## config.mk

```make
export PLATFORM = ihp-sg13g2
export DESIGN_NAME = rv_inv_revaluate_unit
export DESIGN_NICKNAME = d
export VERILOG_FILES = /design/src/rtl/rv_inv_revaluate_unit.sv
export SDC_FILE = /design/constraint.sdc
export NUM_CORES = 1
export LEC_CHECK = 0
export BUFFER_PORTS_ARGS = -buffer_cell sg13g2_buf_2
export CELL_PAD_IN_SITES_DETAIL_PLACEMENT = 2
export CELL_PAD_IN_SITES_GLOBAL_PLACEMENT = 2
export CORE_ASPECT_RATIO = 0.75
export CORE_MARGIN = 25
export CORE_UTILIZATION = 35
export DETAILED_ROUTE_END_ITERATION = 6
export PLACE_DENSITY = 0.85
export SYNTH_ARGS = -nofsm -noshare
export SYNTH_HDL_FRONTEND = slang
export SYNTH_SLANG_ARGS = --single-unit
```

## constraint.sdc

```tcl
create_clock -name clk -period 1.55 [get_ports clk]
set_input_delay 0.3875 -clock clk [delete_from_list [all_inputs] [get_ports clk]]
set_output_delay 0.3875 -clock clk [all_outputs]
set_load 0.005 [all_outputs]
```

## src/rtl/rv_inv_revaluate_unit.sv

```systemverilog
// Inverse Revaluate (chi) stage: decodes one 25-bit slice, one 5-bit row per cycle.
// Optional build macro RV_INV_CHECK_EN adds chk_err, a forward-chi self-check of the result.
module rv_inv_revaluate_unit #(
  parameter int ROW_W    = 5,
  parameter int NUM_ROWS = 5
) (
  input  logic                      clk,
  input  logic                      rst,
  input  logic                      in_valid,
  output logic                      in_ready,
  input  logic [ROW_W*NUM_ROWS-1:0] data,
  output logic                      out_valid,
  input  logic                      out_ready,
  output logic [ROW_W*NUM_ROWS-1:0] new_data,
  output logic                      busy
`ifdef RV_INV_CHECK_EN
  ,
  output logic                      chk_err
`endif
);
  localparam int SW = ROW_W * NUM_ROWS;

  typedef enum logic [1:0] {IDLE, ROW, DONE} state_t;

  state_t          state;
  logic [2:0]      row;
  logic [SW-1:0]   in_reg;
  logic [SW-1:0]   work;
  logic [SW-1:0]   next_work;

  function automatic logic [4:0] chi5(input logic [4:0] a);
    logic [4:0] r;
    r[0] = a[0] ^ (~a[1] & a[2]);
    r[1] = a[1] ^ (~a[2] & a[3]);
    r[2] = a[2] ^ (~a[3] & a[4]);
    r[3] = a[3] ^ (~a[4] & a[0]);
    r[4] = a[4] ^ (~a[0] & a[1]);
    return r;
  endfunction

  // chi5 is a bijection, so exactly one candidate matches; synthesis folds this to a table.
  function automatic logic [4:0] inv5(input logic [4:0] b);
    logic [4:0] r;
    r = '0;
    for (int c = 0; c < 32; c++)
      if (chi5(5'(c)) == b) r = 5'(c);
    return r;
  endfunction

  always_comb begin
    next_work = work;
    next_work[ROW_W*row +: ROW_W] = inv5(in_reg[ROW_W*row +: ROW_W]);
  end

  assign in_ready = (state == IDLE);
  assign busy     = (state != IDLE);

  always_ff @(posedge clk) begin
    if (rst) begin
      state     <= IDLE;
      row       <= '0;
      in_reg    <= '0;
      work      <= '0;
      new_data  <= '0;
      out_valid <= 1'b0;
    end else begin
      case (state)
        IDLE: if (in_valid) begin
          in_reg <= data;
          work   <= '0;
          row    <= '0;
          state  <= ROW;
        end
        ROW: begin
          work <= next_work;
          // last row lands directly in new_data so out_valid rises with it
          if (row == 3'(NUM_ROWS - 1)) begin
            row       <= '0;
            new_data  <= next_work;
            out_valid <= 1'b1;
            state     <= DONE;
          end else begin
            row <= row + 3'd1;
          end
        end
        DONE: if (out_ready) begin
          out_valid <= 1'b0;
          state     <= IDLE;
        end
        default: state <= IDLE;
      endcase
    end
  end

`ifdef RV_INV_CHECK_EN
  function automatic logic [SW-1:0] chi_slice(input logic [SW-1:0] a);
    logic [SW-1:0] r;
    r = '0;
    for (int y = 0; y < NUM_ROWS; y++)
      r[ROW_W*y +: ROW_W] = chi5(a[ROW_W*y +: ROW_W]);
    return r;
  endfunction

  assign chk_err = out_valid && (chi_slice(work) != in_reg);
`endif

endmodule
```

==> results.json, run 1 <==
{
  "status": "complete, but fails checks",
  "violations": "max-fanout violations, negative setup slack",
  "power_uw": 5660,
  "die_y_um": 180,
  "hold_start": "data[18]",
  "irDropWorstVdd_mv": 13.3,
  "wl_metal2_um": 15300,
  "min_to": "in_reg[18]",
  "syn_inst": 509,
  "cts_buffer_depth": 2,
  "ioPinCount": 57,
  "area_delta_synth_final_pct": 34.5,
  "synthesis.area_sq_um": 7920,
  "drv_fanout": 1,
  "max_freq_mhz": 542,
  "synth.avg_cell_area_sq_um": 15.6,
  "grt_pass1_wl_um": 37500,
  "highest_layer": "Metal5",
  "end_kind": "flip-flop",
  "grt_max_degree": 17,
  "antennaDiodeCount": 0,
  "num_tap_cells": 0,
  "fp.coreArea_sq_um": 22200,
  "report.final.setup_viol": 25,
  "rsz0062_at_grt": "yes",
  "crit_chain": "buf_8 > mux2_2 > buf_1 > buf_1 > nor3_1 > or3_1 > a21oi_1 > a221oi_1 > or4_1 > buf_8 > buf_1 > a21o_1",
  "fillers": 1453,
  "ctsRootBufferMaster": "buf_8",
  "wl_metal4_um": 1680,
  "cts_tree": "done",
  "crit-reg2reg-capture": "work[4]",
  "grt_usage_pct": 8.16,
  "clk_pin_slew_ps": 30,
  "wl_um": 27800,
  "die_w_um": 224,
  "layout.nets": 779,
  "arrival_ps": 2020,
  "fin_util_pct": 48.0,
  "layout_common_cells": "104 x nand2_1, 90 x buf_1, 76 x tiehi",
  "wire_per_inst_um": 37.0,
  "ys_seq_area_share_pct": 47.0,
  "r2r_setup_slack_ps": -290,
  "hpwlAfterDp_um": 17600,
  "startpoint_type": "flip-flop",
  "globalplace.congestion": 0.480,
  "finalHoldViolations": 0,
  "min_path_cells": 3,
  "holdCritPathClass": "in -> reg",
  "initial_utilization_pct": 35.7,
  "p_per_area_nw_per_um2": 531,
  "portBuffers": 56,
  "antenna_found_initial": 0,
  "route.metal3.wl_um": 10800,
  "slowest_stage": "dfrbpq_2",
  "required_ps": 1730,
  "insertion_delay_ps": 300,
  "worstMarginPinSlew_ps": 318,
  "p_leak_uw": 0.775,
  "layout-drive-gt1-share_pct": 21.9,
  "cts.sinks": 76,
  "overflow": 0,
  "crit_family": "simple AND/OR/NAND/NOR gates",
  "via_count": 4837,
  "grt_pass1_vias": 4877,
  "fin_ws_ps": -293,
  "via_per_inst": 6.43,
  "rows": 34,
  "finClkSkew_ps": 10.2,
  "synth_area_leaders": "dfrbpq_1 47%, nand2_1 10%, a21oi_1 7.6%",
  "reg2reg_depth": 12,
  "cts-buffers-inserted": 17,
  "fin_crit_sh_pct": 119,
  "crit_type": "reg -> reg",
  "yosys_warnings": 1,
  "route.detailed.drc": 0,
  "worst-path-buf-inv": 5,
  "synth-seq-cells": 76,
  "critPathMostFrequentCell": "buf_1",
  "fin_cells": 752,
  "drv_cap": 0,
  "cts_max_level": 4,
  "final_common_cell": "nand2_1",
  "synth.distinct_cells": 39,
  "min_period_ps": 1840,
  "drtPass1Iterations": 4,
  "dieArea_sq_um": 40300,
  "detail-route-antenna-nets": 0,
  "max_slew_margin_pct": 87.3,
  "crit_fanout": 8,
  "drv_slew": 0,
  "slowest_delay_ps": 230,
  "drtIter0Drc": 318,
  "synth.largest_area_cell": "dfrbpq_1",
  "dp.cells": 695,
  "crit-reg2reg-launch": "row[1]",
  "synth_top_area_share_pct": 47.0
}
## cells by family (layout without fill, tap and decap cells)
family | after synthesis | count (layout) | synth area share [%]
other cells | 1 | 76 | 0.0916
xor+xnor | 3 | 3 | 0.550
mux | 17 | 17 | 4.47
buf+inv | 56 | 224 | 7.65
simple gates | 236 | 236 | 25.4
flops | 76 | 76 | 47.0
compound gates | 120 | 120 | 14.8
## where the power goes
group | internal (uW) | switching [uW] | total (uW)
Clock | 1550 | 701 | 2250
Sequential | 2720 | 39.1 | 2760
Combinational | 259 | 380 | 640
## synthesized netlist by cell type (all sizes together)
cell,number
a221oi,4
and3,4
xor2,1
tiehi,1
buf,44
nand3,28
nor2b,8
o21ai,24
xnor2,2
nand4,8
nor4,1
nor3,5
mux2,15
nand2b,14
mux4,2
dfrbpq,76
nand2,111
inv,12
a22oi,19
a21oi,69
nand3b,4
nor2,30
a21o,4
or2,3
and2,12
or3,4
or4,4
## worst reg2reg max path: cells and delay by family, from the launching register on
kind            cells  stage delay (ps)
compound gates      3              370
buf+inv             5              450
flops               1              230
mux                 1              200
simple gates        3              470
## stage by stage
stage | area, sq um | setup WS, ps | setup TNS (ps) | hold WS [ps]
6_report | 10700 | -293 | -5110 | 264
5_1_grt | 10700 | -405 | -9270 | 244
4_1_cts | 10300 | -129 | -2340 | 246
3_5_place_dp | 9300 | -252 | -3870 | 280
3_3_place_gp | 9300 | -64.6 | -792 | 281
2_1_floorplan | 8470 | 73.8 | 0 | 262
## routing by layer
metal   vias to the layer above  track usage (%)
Metal4                        4            0.396
Metal5                        -                0
Metal1                     2220                -
Metal2                     2404             22.0
Metal3                      209             11.5
## worst max path at each step
stage / start / to / slack, ps / cells past startpoint
final: row[1] / work[4] / -290 / 12
after global routing: row[0] / work[12] / -400 / 11
after CTS: row[1] / work[5] / -130 / 9
after detailed placement: row[1] / work[19] / -250 / 10
after global placement: row[0] / work[9] / -60 / 11
after floorplan: row[1] / work[9] / 70 / 12
## timing repair
action,4_1_cts,5_1_grt
resized for setup,16,41
pin swaps,21,23
setup buffers,16,21
hold buffers,0,0
hold endpoints to repair,0,0
endpoints found under the setup margin,61,68
## layout make-up
class / count / area, sq um / share of cell area [%]
flip-flops and latches: 76 / 3730 / 35.0
clock buffers: 17 / 749 / 7.03
tie cells: 76 / 552 / 5.18
repair buffers: 191 / 1850 / 17.3
clock inverters: 4 / 21.8 / 0.204
multi-input cells: 376 / 3690 / 34.6
inverters: 12 / 70.8 / 0.664
Power figures use the tool's default switching activity.
==> inputs of run 2 (changes only) <==
--- a/config.mk
+++ b/config.mk
@@ -6,6 +6,7 @@
 export NUM_CORES = 1
 export LEC_CHECK = 0
 export BUFFER_PORTS_ARGS = -buffer_cell sg13g2_buf_2
+export CAP_MARGIN = 20
 export CELL_PAD_IN_SITES_DETAIL_PLACEMENT = 2
 export CELL_PAD_IN_SITES_GLOBAL_PLACEMENT = 2
 export CORE_ASPECT_RATIO = 0.75
@@ -13,6 +14,8 @@
 export CORE_UTILIZATION = 35
 export DETAILED_ROUTE_END_ITERATION = 6
 export PLACE_DENSITY = 0.85
+export REMOVE_ABC_BUFFERS = 1
+export SKIP_LAST_GASP = 1
 export SYNTH_ARGS = -nofsm -noshare
 export SYNTH_HDL_FRONTEND = slang
 export SYNTH_SLANG_ARGS = --single-unit
==> results.json, run 2 (synthesis results as in run 1) <==
{
  "crit_type": "reg -> reg",
  "antennaDiodeCount": 0,
  "startpoint_type": "flip-flop",
  "post-place-ws_ps": -225,
  "crit_chain": "nor2b_2 > buf_8 > nand4_1 > nand3_1 > a21oi_1 > a221oi_1 > or4_1 > buf_8 > a21oi_1 > nor3_2",
  "route.detailed.drc": 0,
  "drv_slew": 0,
  "via_per_inst": 6.45,
  "via_count": 4815,
  "cp.depth": 10,
  "portBuffers": 56,
  "grt_usage_pct": 7.92,
  "crit-reg2reg-launch": "row[0]",
  "wl_um": 27700,
  "endpoint": "work[9]",
  "layout-drive-gt1-share_pct": 22.6,
  "dieArea_sq_um": 40300,
  "r2r_setup_slack_ps": -370,
  "grt_pass1_vias": 4803,
  "cts-buffers-inserted": 17,
  "required_ps": 1720,
  "area_delta_synth_final_pct": 34.8,
  "drv_cap": 0,
  "globalplace.congestion": 0.470,
  "cts_tree": "done",
  "status": "complete, but fails checks",
  "p_per_area_nw_per_um2": 532,
  "fin_ws_ps": -367,
  "report.final.setup_viol": 26,
  "wl_metal4_um": 1600,
  "slowest_delay_ps": 250,
  "ioPinCount": 57,
  "hpwlAfterDp_um": 17000,
  "dp.cells": 696,
  "arrival_ps": 2080,
  "grt_max_degree": 17,
  "fin_crit_sh_pct": 124,
  "fp.coreArea_sq_um": 22200,
  "worst-path-buf-inv": 2,
  "irDropWorstVdd_mv": 12.1,
  "slowest_stage": "dfrbpq_2",
  "power_uw": 5680,
  "final_common_cell": "nand2_1",
  "max_freq_mhz": 522,
  "violations": "max-fanout violations, negative setup slack",
  "die_w_um": 224,
  "rsz0062_at_grt": "yes",
  "max_slew_margin_pct": 87.8,
  "die_y_um": 180,
  "p_leak_uw": 0.776,
  "min_period_ps": 1920,
  "overflow": 0,
  "drv_fanout": 1,
  "end_kind": "flip-flop",
  "num_tap_cells": 0,
  "insertion_delay_ps": 300,
  "drtIter0Drc": 412,
  "initial_utilization_pct": 35.7,
  "layout_common_cells": "99 x nand2_1, 86 x buf_1, 76 x tiehi, 76 x buf_2, 73 x dfrbpq_1",
  "drtPass1Iterations": 5,
  "cts_max_level": 4,
  "finalHoldViolations": 0,
  "fin_cells": 747,
  "cts_hold_repair.buffers": 0,
  "grt_pass1_wl_um": 36700,
  "crit_family": "simple AND/OR/NAND/NOR gates",
  "finClkSkew_ps": 6.35,
  "setup.worst_path.start": "row[0]",
  "crit_fanout": 8,
  "cts_buffer_depth": 2,
  "reg2reg_depth": 10,
  "clk_pin_slew_ps": 30,
  "antenna_found_initial": 0,
  "rows": 34,
  "layout.nets": 774,
  "wire_per_inst_um": 37.1,
  "ctsRootBufferMaster": "buf_8",
  "worstMarginPinSlew_ps": 306,
  "route.metal3.wl_um": 11100,
  "detail-route-antenna-nets": 0,
  "cts.sinks": 76,
  "crit-reg2reg-capture": "work[9]",
  "holdCritPathClass": "in -> reg",
  "timing.setup.tns_ps": -6170,
  "wl_metal2_um": 15000
}
run 2: cell type report:
cell class / instances / area (sq um)
multi-input cells: 376 / 3730
tie cells: 76 / 552
fillers: 1436 / 11500
flip-flops and latches: 76 / 3730
repair buffers: 186 / 1830
inverters: 12 / 67.1
clock buffers: 17 / 749
clock inverters: 4 / 21.8
run 2: worst min-delay path by stage:
stage / endpoint / slack (ps) / depth (start not counted) / start
2_1_floorplan: work[0] / 260 / 2 / work[0]
3_3_place_gp: work[0] / 280 / 2 / work[0]
3_5_place_dp: work[0] / 280 / 2 / work[0]
4_1_cts: in_reg[17] / 240 / 3 / data[17]
5_1_grt: in_reg[17] / 230 / 3 / data[17]
6_report: in_reg[17] / 260 / 3 / data[17]
run 2: metal layers:
metal	share of wire (%)	track usage [%]
Metal5	0	0
Metal4	5.8	0.278
Metal3	40	11.6
Metal2	54	20.9
run 2: power breakdown:
part           switching, uW  internal (uW)  total [uW]
registers               38.8           2720        2760
logic                    384            266         651
clock network            712           1550        2260
run 2: through the flow:
stage | instance area (sq um) | utilization, % | hold slack [ps]
finish | 10700 | 48.1 | 256
global route | 10700 | 48.1 | 229
CTS | 10300 | 46.5 | 243
detailed placement | 9330 | 42.0 | 284
global placement | 9330 | 42.0 | 277
floorplan | 7930 | - | 262
run 2: worst reg2reg max path: cells and delay by family (launching register included):
family | cells | stage delay, ps
AO/OA/AOI/OAI | 3 | 410
buffers and inverters | 2 | 230
flip-flops | 1 | 250
AND/OR/NAND/NOR | 5 | 900
run 2: what timing repair did:
| action | CTS | global route |
|---|---|---|
| setup endpoints to repair | 30 | 70 |
| gates resized for setup | 23 | 40 |
| gates cloned | 0 | 0 |
| setup buffers | 17 | 14 |
| pin swaps | 20 | 28 |
==> inputs of run 3 (changes only) <==
--- a/config.mk
+++ b/config.mk
@@ -12,6 +12,7 @@
 export CORE_ASPECT_RATIO = 0.75
 export CORE_MARGIN = 25
 export CORE_UTILIZATION = 35
+export CTS_BUF_LIST = sg13g2_buf_16
 export DETAILED_ROUTE_END_ITERATION = 6
 export PLACE_DENSITY = 0.85
 export REMOVE_ABC_BUFFERS = 1
==> constraint.sdc (replaced) <==
create_clock -name clk -period 1.55 [get_ports clk]
set_input_delay 0.155 -clock clk [delete_from_list [all_inputs] [get_ports clk]]
set_output_delay 0.155 -clock clk [all_outputs]
set_load 0.005 [all_outputs]
==> results.json, run 3 (synthesis results as in run 1) <==
{
  "min_period_ps": 1940,
  "irDropWorstVdd_mv": 18.0,
  "arrival_ps": 2030,
  "worstMarginPinSlew_ps": 308,
  "finClkSkew_ps": 11.4,
  "via_count": 4792,
  "layout_common_cells": "104 x nand2_1, 104 x buf_1, 77 x buf_2",
  "drtPass1Iterations": 4,
  "drv_slew": 0,
  "p_leak_uw": 0.770,
  "wire_per_inst_um": 36.2,
  "end_kind": "flip-flop",
  "fin_ws_ps": -390,
  "required_ps": 1640,
  "clk_pin_slew_ps": 20,
  "antenna_found_initial": 0,
  "report.final.setup_viol": 25,
  "layout-drive-gt1-share_pct": 20.9,
  "grt_usage_pct": 8.11,
  "cts_buffer_depth": 2,
  "detail-route-antenna-nets": 0,
  "ctsRootBufferMaster": "buf_16",
  "violations": "max-fanout violations, negative setup slack",
  "drtIter0Drc": 386,
  "grt_pass1_vias": 4931,
  "drv_cap": 0,
  "die_y_um": 180,
  "antennaDiodeCount": 0,
  "power_uw": 5720,
  "portBuffers": 56,
  "r2r_setup_slack_ps": -390,
  "cts-buffers-inserted": 17,
  "overflow": 0,
  "holdWs_ps": 106,
  "grt_max_degree": 17,
  "fin_util_pct": 48.3,
  "area_delta_synth_final_pct": 35.5,
  "drv_fanout": 1,
  "route.detailed.drc": 0,
  "rsz0062_at_grt": "yes",
  "ioPinCount": 57,
  "insertion_delay_ps": 220,
  "die_w_um": 224,
  "fin_crit_sh_pct": 125,
  "status": "complete, but fails checks",
  "initial_utilization_pct": 35.7,
  "max_slew_margin_pct": 87.7,
  "layout.nets": 791,
  "num_tap_cells": 0,
  "wl_um": 27700,
  "rows": 34,
  "grt_pass1_wl_um": 37500,
  "startpoint_type": "flip-flop",
  "max_freq_mhz": 515,
  "cts_max_level": 4,
  "fp.coreArea_sq_um": 22200,
  "holdCritPathClass": "in -> reg",
  "globalplace.congestion": 0.468,
  "cts_tree": "done",
  "crit_type": "reg -> reg",
  "crit_fanout": 7,
  "cts.sinks": 76,
  "dieArea_sq_um": 40300,
  "via_per_inst": 6.27,
  "p_per_area_nw_per_um2": 533,
  "hpwlAfterDp_um": 16800,
  "finalHoldViolations": 0
}
## run 3: area by class of cell
class	count	area [sq um]
Fill cell	1450	11500
Sequential cell	76	3730
Multi-Input combinational cell	376	3680
Timing Repair Buffer	203	1910
Clock buffer	17	771
Tie cell	76	552
Inverter	12	68.9
Clock inverter	4	21.8
## run 3: where the power goes
| group | switching, uW | internal, uW |
|---|---|---|
| clock | 705 | 1590 |
| combinational | 390 | 274 |
| sequential | 36.7 | 2730 |
| total | 1130 | 4590 |
## run 3: path summary, 6_finish.rpt
kind | cells after the start | to | start
max | 11 | new_data[23] | row[1]
min | 3 | in_reg[10] | data[10]
max reg2reg | 11 | new_data[23] | row[1]
min reg2reg | 2 | new_data[5] | new_data[5]
## run 3: layer usage
layer / routed length [um] / global-route usage (%) / up-vias / share of wire [%]
Metal5: 0 / 0 / - / 0
Metal4: 1540 / 0.193 / 0 / 5.6
Metal3: 11000 / 11.7 / 184 / 40
Metal2: 15100 / 21.7 / 2372 / 55
Metal1: - / - / 2236 / -
## run 3: worst max-delay path: stages, from the launching register on
cell      delay, ps
dfrbpq_2        240
buf_8           120
mux2_2          220
nand3b_1         60
nand3_1         270
buf_4           160
nor3_2          120
mux2_2          210
nand2b_2        180
buf_1           130
nand2_2          50
a21oi_2          50
## run 3: stage by stage
step           worst slack, ps  std cells  TNS, ps  area (sq um)
6_report                  -390        764    -7370         10700
3_5_place_dp              -227        698    -3590          9300
3_3_place_gp              -108        698    -1140          9300
2_1_floorplan             -379        540    -8870          7930
4_1_cts                   -137        742    -2090         10500
5_1_grt                   -496        764   -10990         10700
## run 3: repair_timing
action                     4_1_cts  5_1_grt
hold buffers                     0        0
pin swaps                       31       24
setup endpoints to repair       25       48
cloned                           0        0
setup buffers                   27       25
resized for setup               41       13
